<file path="src/rtl/mem_issue_queue_pkg.sv">
// Shared widths and memory-op encodings for the load/store issue queue.
// Latency: n/a (declarations only).
// Backpressure: n/a.
package mem_issue_queue_pkg;

  localparam int MIQ_MEM_OP_W   = 4;
  localparam int MIQ_ROB_IDX_W  = 5;
  localparam int MIQ_PREG_IDX_W = 6;

  // Access-size encodings carried through to the LSU untouched.
  typedef enum logic [MIQ_MEM_OP_W-1:0] {
    MEM_OP_B  = 4'd0,
    MEM_OP_H  = 4'd1,
    MEM_OP_W  = 4'd2,
    MEM_OP_FW = 4'd3
  } mem_op_e;

endpackage

</file>
<file path="src/rtl/mem_issue_queue_operand.sv">
// One source operand of a queue entry: tag/ready/value with CDB wakeup and dispatch bypass.
// Latency: a CDB hit becomes visible on rdy/val the cycle after the broadcast.
// Backpressure: none; the slot is written whenever its entry is dispatched.
module miq_operand_slot
  import mem_issue_queue_pkg::*;
#(
  parameter int PREG_W = MIQ_PREG_IDX_W
) (
  input  logic              clk,
  input  logic              rst,
  input  logic              flush,
  input  logic              entry_valid,
  input  logic              wr,
  input  logic [PREG_W-1:0] wr_tag,
  input  logic              wr_fp,
  input  logic              wr_rdy,
  input  logic [31:0]       wr_val,
  input  logic              cdb_valid,
  input  logic [PREG_W-1:0] cdb_tag,
  input  logic              cdb_is_fp,
  input  logic [31:0]       cdb_value,
  output logic              rdy,
  output logic [31:0]       val
);

  logic [PREG_W-1:0] tag;
  logic              fp;
  logic              hit_held;
  logic              hit_new;

  // Held tag is compared for wakeup; incoming tag is compared for the dispatch bypass.
  assign hit_held = cdb_valid && (cdb_tag == tag) && (cdb_is_fp == fp);
  assign hit_new  = cdb_valid && (cdb_tag == wr_tag) && (cdb_is_fp == wr_fp);

  // Operand capture: dispatch write (with same-cycle CDB bypass) or later wakeup.
  always_ff @(posedge clk or posedge rst) begin
    if (rst) begin
      tag <= '0;
      fp  <= 1'b0;
      rdy <= 1'b0;
      val <= '0;
    end else if (flush) begin
      rdy <= 1'b0;
    end else if (wr) begin
      tag <= wr_tag;
      fp  <= wr_fp;
      if (wr_rdy) begin
        rdy <= 1'b1;
        val <= wr_val;
      end else if (hit_new) begin
        rdy <= 1'b1;
        val <= cdb_value;
      end else begin
        rdy <= 1'b0;
      end
    end else if (entry_valid && !rdy && hit_held) begin
      rdy <= 1'b1;
      val <= cdb_value;
    end
  end

endmodule

</file>
<file path="src/rtl/mem_issue_queue.sv">
// In-order load/store issue queue: captures operands from the CDB, issues head with base+imm.
// Latency: dispatched ready op issues the next cycle; issue is combinational from queue state.
// Backpressure: disp_ready drops when full (no pop bypass); lsu_busy stalls the head.
module mem_issue_queue
  import mem_issue_queue_pkg::*;
#(
  parameter int DEPTH          = 8,
  parameter int MEM_OP_WIDTH   = MIQ_MEM_OP_W,
  parameter int ROB_IDX_WIDTH  = MIQ_ROB_IDX_W,
  parameter int PREG_IDX_WIDTH = MIQ_PREG_IDX_W,
  localparam int PTR_W         = $clog2(DEPTH) + 1,
  localparam int IDX_W         = PTR_W - 1
) (
  input  logic                      clk,
  input  logic                      rst,
  input  logic                      flush,
  input  logic                      disp_valid,
  output logic                      disp_ready,
  input  logic [PREG_IDX_WIDTH-1:0] disp_base_tag,
  input  logic                      disp_base_rdy,
  input  logic [31:0]               disp_base_val,
  input  logic [PREG_IDX_WIDTH-1:0] disp_data_tag,
  input  logic                      disp_data_fp,
  input  logic                      disp_data_rdy,
  input  logic [31:0]               disp_data_val,
  input  logic [31:0]               disp_imm,
  input  logic [MEM_OP_WIDTH-1:0]   disp_mem_op,
  input  logic                      disp_is_load,
  input  logic                      disp_unsigned,
  input  logic [ROB_IDX_WIDTH-1:0]  disp_rob_idx,
  input  logic [PREG_IDX_WIDTH-1:0] disp_rd_tag,
  input  logic                      disp_rd_is_fp,
  input  logic                      cdb_valid,
  input  logic [PREG_IDX_WIDTH-1:0] cdb_tag,
  input  logic                      cdb_is_fp,
  input  logic [31:0]               cdb_value,
  input  logic                      lsu_busy,
  output logic                      iss_valid,
  output logic [31:0]               iss_addr,
  output logic [31:0]               iss_wdata,
  output logic [MEM_OP_WIDTH-1:0]   iss_mem_op,
  output logic                      iss_is_load,
  output logic                      iss_unsigned,
  output logic [ROB_IDX_WIDTH-1:0]  iss_rob_idx,
  output logic [PREG_IDX_WIDTH-1:0] iss_rd_tag,
  output logic                      iss_rd_is_fp,
  output logic [PTR_W-1:0]          count
);

  logic [PTR_W-1:0]          head, tail;
  logic [IDX_W-1:0]          head_idx, tail_idx;
  logic [DEPTH-1:0]          valid;
  logic [DEPTH-1:0]          base_rdy, data_rdy;
  logic [31:0]               base_val [DEPTH];
  logic [31:0]               data_val [DEPTH];
  logic [31:0]               imm_q    [DEPTH];
  logic [MEM_OP_WIDTH-1:0]   mop_q    [DEPTH];
  logic [ROB_IDX_WIDTH-1:0]  rob_q    [DEPTH];
  logic [PREG_IDX_WIDTH-1:0] rd_q     [DEPTH];
  logic [DEPTH-1:0]          ld_q, uns_q, rdfp_q;
  logic                      full, empty, disp_fire;

  assign head_idx  = head[IDX_W-1:0];
  assign tail_idx  = tail[IDX_W-1:0];
  assign full      = (head[PTR_W-1] != tail[PTR_W-1]) && (head_idx == tail_idx);
  assign empty     = (head == tail);
  assign count     = tail - head;
  assign disp_ready = !full;
  assign disp_fire = disp_valid && !full && !flush;

  // Head issues only when both operands were ready before this cycle's edge.
  assign iss_valid = !empty && base_rdy[head_idx] && data_rdy[head_idx] && !lsu_busy && !flush;

  assign iss_addr     = base_val[head_idx] + imm_q[head_idx];
  assign iss_wdata    = data_val[head_idx];
  assign iss_mem_op   = mop_q[head_idx];
  assign iss_is_load  = ld_q[head_idx];
  assign iss_unsigned = uns_q[head_idx];
  assign iss_rob_idx  = rob_q[head_idx];
  assign iss_rd_tag   = rd_q[head_idx];
  assign iss_rd_is_fp = rdfp_q[head_idx];

  // Pointer and valid-bit bookkeeping; flush discards everything.
  always_ff @(posedge clk or posedge rst) begin
    if (rst) begin
      head  <= '0;
      tail  <= '0;
      valid <= '0;
    end else if (flush) begin
      head  <= '0;
      tail  <= '0;
      valid <= '0;
    end else begin
      // Dispatch and issue never target the same slot: that needs empty or full.
      if (disp_fire) begin
        tail            <= tail + 1'b1;
        valid[tail_idx] <= 1'b1;
      end
      if (iss_valid) begin
        head            <= head + 1'b1;
        valid[head_idx] <= 1'b0;
      end
    end
  end

  // Non-operand payload written at dispatch.
  always_ff @(posedge clk or posedge rst) begin
    if (rst) begin
      for (int i = 0; i < DEPTH; i++) begin
        imm_q[i] <= '0;
        mop_q[i] <= '0;
        rob_q[i] <= '0;
        rd_q[i]  <= '0;
      end
      ld_q   <= '0;
      uns_q  <= '0;
      rdfp_q <= '0;
    end else if (disp_fire) begin
      imm_q[tail_idx]  <= disp_imm;
      mop_q[tail_idx]  <= disp_mem_op;
      rob_q[tail_idx]  <= disp_rob_idx;
      rd_q[tail_idx]   <= disp_rd_tag;
      ld_q[tail_idx]   <= disp_is_load;
      uns_q[tail_idx]  <= disp_unsigned;
      rdfp_q[tail_idx] <= disp_rd_is_fp;
    end
  end

  genvar g;
  generate
    for (g = 0; g < DEPTH; g++) begin : g_entry
      logic wr;
      assign wr = disp_fire && (tail_idx == IDX_W'(g));

      // Base address operand always lives in the integer file.
      miq_operand_slot #(.PREG_W(PREG_IDX_WIDTH)) u_base (
        .clk        (clk),
        .rst        (rst),
        .flush      (flush),
        .entry_valid(valid[g]),
        .wr         (wr),
        .wr_tag     (disp_base_tag),
        .wr_fp      (1'b0),
        .wr_rdy     (disp_base_rdy),
        .wr_val     (disp_base_val),
        .cdb_valid  (cdb_valid),
        .cdb_tag    (cdb_tag),
        .cdb_is_fp  (cdb_is_fp),
        .cdb_value  (cdb_value),
        .rdy        (base_rdy[g]),
        .val        (base_val[g])
      );

      miq_operand_slot #(.PREG_W(PREG_IDX_WIDTH)) u_data (
        .clk        (clk),
        .rst        (rst),
        .flush      (flush),
        .entry_valid(valid[g]),
        .wr         (wr),
        .wr_tag     (disp_data_tag),
        .wr_fp      (disp_data_fp),
        .wr_rdy     (disp_data_rdy),
        .wr_val     (disp_data_val),
        .cdb_valid  (cdb_valid),
        .cdb_tag    (cdb_tag),
        .cdb_is_fp  (cdb_is_fp),
        .cdb_value  (cdb_value),
        .rdy        (data_rdy[g]),
        .val        (data_val[g])
      );
    end
  endgenerate

endmodule

</file>
<file path="config.mk">
export PLATFORM = asap7
export DESIGN_NAME = mem_issue_queue
export DESIGN_NICKNAME = d
export VERILOG_FILES = /design/src/rtl/mem_issue_queue_pkg.sv /design/src/rtl/mem_issue_queue_operand.sv /design/src/rtl/mem_issue_queue.sv
export SDC_FILE = /design/constraint.sdc
export NUM_CORES = 2
export LEC_CHECK = 0
export BUFFER_PORTS_ARGS = -buffer_cell BUFx3_ASAP7_75t_R
export CAP_MARGIN = 10
export CORE_ASPECT_RATIO = 2
export CORE_UTILIZATION = 55
export CORNER = BC
export CTS_CLUSTER_SIZE = 16
export DETAILED_ROUTE_END_ITERATION = 8
export PLACE_DENSITY = 0.77
export SLEW_MARGIN = 20
export SYNTH_ARGS = -nofsm -noshare
export SYNTH_HDL_FRONTEND = slang
export SYNTH_HIERARCHICAL = 1
export SYNTH_MINIMUM_KEEP_SIZE = 0
export SYNTH_SLANG_ARGS = --single-unit
</file>
<file path="constraint.sdc">
# times in ps, capacitances in fF
create_clock -name clk -period 1800 [get_ports clk]
set_clock_uncertainty 15 [all_clocks]
set_input_delay 360 -clock clk [delete_from_list [all_inputs] [get_ports clk]]
set_output_delay 360 -clock clk [all_outputs]
set_load 2 [all_outputs]
</file>
Word-level counts from Yosys, hierarchy flattened
Cells that the tools add are included.
W data, S select, Z words.
{"block": "classes", "n_reduce_logical": 165, "n_eq_ne": 53, "n_lt_le_gt_ge": 7, "bitwise": 7, "n_mux": 143, "addsub": 4}
{"operator": "$mux W32", "n": 43}
{"operator": "$bmux W32 S3", "n": 3}
{"operator": "$bwmux W256", "n": 1}
{"operator": "$eq A6 B6 Y1", "n": 18}
{"operator": "$demux W32 S3", "n": 1}
{"operator": "$logic_and A1 B1 Y1", "n": 86}
{"operator": "$mux W1", "n": 59}
{"operator": "$bwmux W48", "n": 1}
{"operator": "$reduce_and A3 Y1", "n": 16}
{"operator": "$reduce_bool A3 Y1", "n": 16}
{"operator": "$ne A3 B3 Y1 const B", "n": 15}
{"operator": "$bwmux W40", "n": 1}
{"operator": "$reduce_bool A2 Y1", "n": 18}
{"operator": "$add A32 B32 Y32", "n": 1}
{"operator": "$bwmux W32", "n": 1}
{"operator": "$mux W8", "n": 4}
{"operator": "$mux W4", "n": 7}
{"operator": "$bwmux W8", "n": 3}
{"operator": "$logic_not A1 Y1", "n": 20}
{"operator": "$bmux W6 S3", "n": 1}
{"operator": "$demux W6 S3", "n": 1}
{"operator": "$mux W6", "n": 3}
{"operator": "$reduce_and A2 Y1", "n": 8}
{"operator": "$bmux W1 S3", "n": 5}
{"operator": "other kinds (26)", "n": 47}
{"block": "totals", "out_inout_bits": 88, "reg_bits": 1048, "wordCells": 473}

Longest topological paths before layout
{"block": "logic_depth", "depth_word": 10, "mapped_depth": 18, "ltp_nobuf": 14}

By module
The synthesis kept the hierarchy.
{"mod": "miq_operand_slot", "area_per_inst_um2": 36.712, "n_inst": 16, "cells_each": 266, "seq_area_each_um2": 15.163}
{"mod": "mem_issue_queue", "area_per_inst_um2": 407.890, "n_inst": 1, "cells_each": 2939, "seq_area_each_um2": 157.697}

Worst setup path after synthesis
OpenSTA, ideal clock, no wires.
{"block": "synth_path", "path_kind": "input -> output", "startpoint": "input port lsu_busy", "endpoint": "output port iss_valid", "setup_slack_ps": 997.1, "arrival_time_ps": 427.9, "stages": 4, "n_path_buf": 1, "cell_sequence": "AO221x1 > AO21x1 > BUFx2 > NOR2x1"}
{"block": "synth_between", "elab_chain_cells": 3}
{"element": "from (decl)", "line": "mem_issue_queue.sv:37", "text": "input logic lsu_busy,"}
{"element": "$logic_not A1 Y1", "line": "mem_issue_queue.sv:72", "text": "assign iss_valid = !empty && base_rdy[head_idx] && data_rdy[head_idx] && !lsu_busy && !flush;"}
{"element": "$logic_and A1 B1 Y1 (2 in a row)", "line": "mem_issue_queue.sv:72"}
{"element": "to (decl)", "line": "mem_issue_queue.sv:38", "text": "output logic iss_valid,"}
No other way between the ends.

Final worst setup path
{"block": "layout_path", "startpoint": "register head[1]", "endpoint": "output port iss_addr[30]"}
{"block": "layout_between", "elab_chain_cells": 5, "elab_cells_between_ends": 8, "cone_classes": "add/sub: 1; mux: 6; bitwise: 1"}
{"element": "from (decl)", "line": "mem_issue_queue.sv:50", "text": "logic [PTR_W-1:0] head, tail;"}
{"element": "from (signal assigned)", "line": "mem_issue_queue.sv:100", "text": "head <= head + 1'b1;"}
{"element": "$not A3 Y4 (not written as such) (*)", "line": "mem_issue_queue.sv:74", "text": "assign iss_addr = base_val[head_idx] + imm_q[head_idx];"}
{"element": "$bmux W32 S3", "line": "mem_issue_queue.sv:74"}
{"element": "$mux W32 (not written as such) (2 in a row)", "line": "mem_issue_queue.sv:74"}
{"element": "$add A32 B32 Y32 (*)", "line": "mem_issue_queue.sv:74"}
{"element": "to (decl)", "line": "mem_issue_queue.sv:39", "text": "output logic [31:0] iss_addr,"}
Every way passes the cells marked *; elsewhere a longest branch is shown, timed or not. The select of a mux whose other input is x is not followed.

==> results.md <==
- Status: completed
- Fillers: around 9000
- WP data arrival: roughly 670 ps
- Total power: 2781 µW
- Max IR drop VDD: 1.319 mV
- Dpl cell area: 1035 µm²
- Reg clk slew, reported paths: between 10 and 15 ps
- Synth cell types: 55
- Switching pwr: between 800 and 900 µW
- CP endpoint kind: primary output
- I/O pins: approximately 260
- DRC: 0
- Reg2reg end: g_entry[5].u_base/val[2]
- Post-CTS Setup Bufs: 0
- # nets final: roughly 8300
- Via Count: about 75000
- Synth warnings: between 40 and 50
- Largest net degree at the start of global routing: roughly 130
- Die span in y: a little over 60 µm
- Switching part of the total: 28.98%
- Sequential area share after synthesis: around two fifths
- Core Area: roughly 1800 µm²
- Synthesized cell area: ~1000 µm²
- Grt total ovfl: 0
- Cell Rows: ~220
- Flop2flop setup slack: approximately 1100 ps
- Ant diodes: 0
- Drt pass-1 iters: 4
- Number of global-route vias before repair: roughly 66000
- Die area: around 2000 µm²
- HP Class: reg -> reg
- Final Setup Violations: 0
- Cell count of the worst reg-to-reg path: 13
- Share of layout cells above drive strength 1: approximately 30%
- CTS Buf Count: 75
- Dpl cells: 8628
- Tmin final: about 1000 ps
- Area taken by multi-input logic gates: a little under 500 µm²
- Part of the power in registers: approximately 38%
- Iteration-0 DRC Markers: approximately 2000
- Buffers on Ports: 261
- Area Growth Syn to Fin: 7.607%
- Hold-fix buffers, CTS: 0
- Clock share of power: between 30% and 40%
- Int Pwr: between 1500 and 2000 µW
- Max FO, Critical Path: 96
- Hold Path Depth: 1
- Design area: ~1100 µm²
- Element type at the critical path start: register
- #FFs+latches synth: approximately 1100
- Dpl ws: approximately 880 ps
- Hold EP: g_entry[1].u_data/val[17]
- Clock Tree Buf Depth: 3
- Slew at the pin closest to its max-slew limit: 291.8 ps
- Layout Cells excl Fill: roughly 8700
- Routed WL: roughly 29000 µm
- Pwr/cell area: approximately 2600 nW/µm²
- Total track usage: 16.87%
- Horiz. Die Dim: roughly 32 µm
- Clk Latency, worst-skew pair: about 83 ps
- ANT nets after route: 0
- Slew Limit Fails: 0
- Max-cap viol count: 0
- Sink Count: 1056
- RSZ-0062 raised after global routing: no
- Reg-to-Reg Start: head[2]
- Max Clk Rate: approximately 0.95 GHz
- Fin. Hold Viols: 0
- Reg area: 400.3 µm²
- CTS H-Tree Depth: 3
- Hold path start: g_entry[1].u_data/val[17]
- GP Congestion: approximately 0.62
- WL/cell: 3.324 µm
- Post-DP HPWL: approximately 19000 µm
- Setup_tns: 0 ps
- Root buf cell: BUFx16f
- Final worst slack: roughly 750 ps
- Leakage: 0.6289 µW
- Setup Crit Path Kind: reg -> out
- Initial Util: a little under three fifths
- Slew HR: slightly below 9%
- Crit path required time: roughly 1400 ps
- Syn Area/Cell: approximately 0.14 µm²
- Wire length of the first global-routing pass: ~41000 µm
- Combinational Power Share: between 20% and 30%
- Synth Instances: a little over 7000
- CTS tree: done
- Crit share post-route: between 50% and 60%
- Via density: 8.601
- Post_cts resized: 0
worst max path at each step:
stage	startpoint	to	slack [ps]	cells past startpoint
2_1_floorplan	rst	head[0]	626	1
6_report	head[1]	iss_addr[30]	753	17
3_3_place_gp	head[1]	iss_addr[31]	887	14
3_5_place_dp	head[1]	iss_addr[31]	884	14
4_1_cts	head[1]	iss_addr[31]	789	14
5_1_grt	head[1]	iss_addr[30]	761	17
worst max-delay path: stages (launching register included):
cell	delay (ps)
DFFASRHQNx1	52
INVx5	19
BUFx3	38
BUFx6f	47
OR3x1	61
OAI22x1	15
OR4x2	21
INVx1	7
AND2x2	16
FAx1	21
MAJx2	27
AOI21x1	12
AO21x1	27
AO221x1	40
AND3x1	19
AOI211x1	16
XNOR2x1	18
BUFx3	15
final cells by class:
type	count	area share, %
Clock buffer	77	3.134
Timing Repair Buffer	354	3.098
Clock inverter	2	0.02723
Tie cell	1080	4.411
Multi-Input combinational cell	4402	45.58
Sequential cell	1056	37.38
Tap cell	556	1.514
Inverter	1187	4.863
per-layer routing:
metal	vias up	routed length (µm)	share of wire [%]	GRT usage, %
M1	24870	-	-	-
M2	42050	7727	27	33.53
M3	7194	15680	54	38.74
M4	810	4121	14	4.178
M5	12	1422	4.9	5.296
M6	2	13	0.045	0
M7	-	0	0	0.005479
through the flow:
step,utilization [%],hold slack (ps)
finish,59.51,23.65
global route,59.51,24.26
CTS,59.39,23.72
detailed placement,57.51,23.44
global placement,57.51,23.12
floorplan,-,22.10
cells in the mapped netlist, drive strengths merged:
cell / number / area share (%)
MAJ: 18 / 0.24
NAND3: 2 / 0.032
NOR2: 46 / 0.41
TIEHI: 17 / 0.075
AO22: 25 / 0.33
AOI221: 5 / 0.10
AO21: 332 / 2.9
AOI211: 22 / 0.39
OR5: 16 / 0.19
OA211: 613 / 7.2
DFFASRHQN: 1056 / 40
OR2: 72 / 0.63
OA31: 1 / 0.022
TIELO: 1 / 0.0044
OA221: 8 / 0.19
AO32: 25 / 0.29
AND5: 1 / 0.012
NOR3: 1 / 0.016
BUF: 532 / 5.6
NAND2: 1085 / 9.6
AND4: 48 / 0.54
AO222: 4 / 0.070
AOI21: 47 / 0.55
XNOR2: 24 / 0.39
INV: 1187 / 5.2
OA222: 33 / 0.58
OR4: 30 / 0.31
AND2: 322 / 2.8
OR3: 57 / 0.50
XOR2: 253 / 4.1
OAI21: 36 / 0.42
AO211: 30 / 0.70
AO221: 54 / 0.79
OA21: 594 / 6.1
OAI22: 3 / 0.044
OA22: 30 / 0.44
AND3: 49 / 0.43
FA: 3 / 0.062
AOI22: 513 / 7.5
cells in the final DEF, fill, tap and decap left out, types with 7 or more instances in the layout:
master,instances
AO221x1,53
AO22x1,25
NOR2x1,44
XOR2x2,219
AO32x1,25
AO211x2,30
XOR2x1,34
OAI21x1,36
TIELOx1,24
XNOR2x2,20
OA221x2,8
INVx1,1181
BUFx3,335
MAJx2,18
OR2x2,72
BUFx16f,7
OR4x1,29
OA22x2,30
AND3x1,49
AOI211x1,22
NAND2x2,19
DFFASRHQNx1,1056
BUFx6f,12
BUFx24,76
OA21x2,594
AND4x2,32
AOI21x1,47
AOI22x1,513
OR3x1,49
AND2x2,319
OA211x2,613
OA222x2,33
AND4x1,16
TIEHIx1,1056
AO21x1,331
OR5x1,16
NAND2x1,1066
flip-flops by register name, indices dropped and copies added (netlist names), 32 cells and up:
name	flops
rd_q	48
g_entry.u_base/val	256
g_entry.u_data/tag	48
rob_q	40
mop_q	32
g_entry.u_base/tag	48
g_entry.u_data/val	256
imm_q	256
cells by family (layout without fill, tap and decap cells):
| kind of cell | count (synthesis) | in the layout | synth area share (%) |
|---|---|---|---|
| flops | 1056 | 1056 | 40.22 |
| other cells | 18 | 1080 | 0.07910 |
| xor+xnor | 277 | 277 | 4.519 |
| compound gates | 2375 | 2375 | 28.63 |
| fa+ha+maj | 21 | 21 | 0.2988 |
| buf+inv | 1719 | 1620 | 10.78 |
| simple gates | 1729 | 1729 | 15.47 |
power groups by stage:
stage	clock network (µW)	logic (µW)	registers, µW
global placement	0	809	1070
CTS	897	819	1060
global route	920	854	1060
floorplan	0	639	1080
finish	898	825	1060
detailed placement	0	817	1070
No activity file was read; power rests on OpenSTA's default activity.
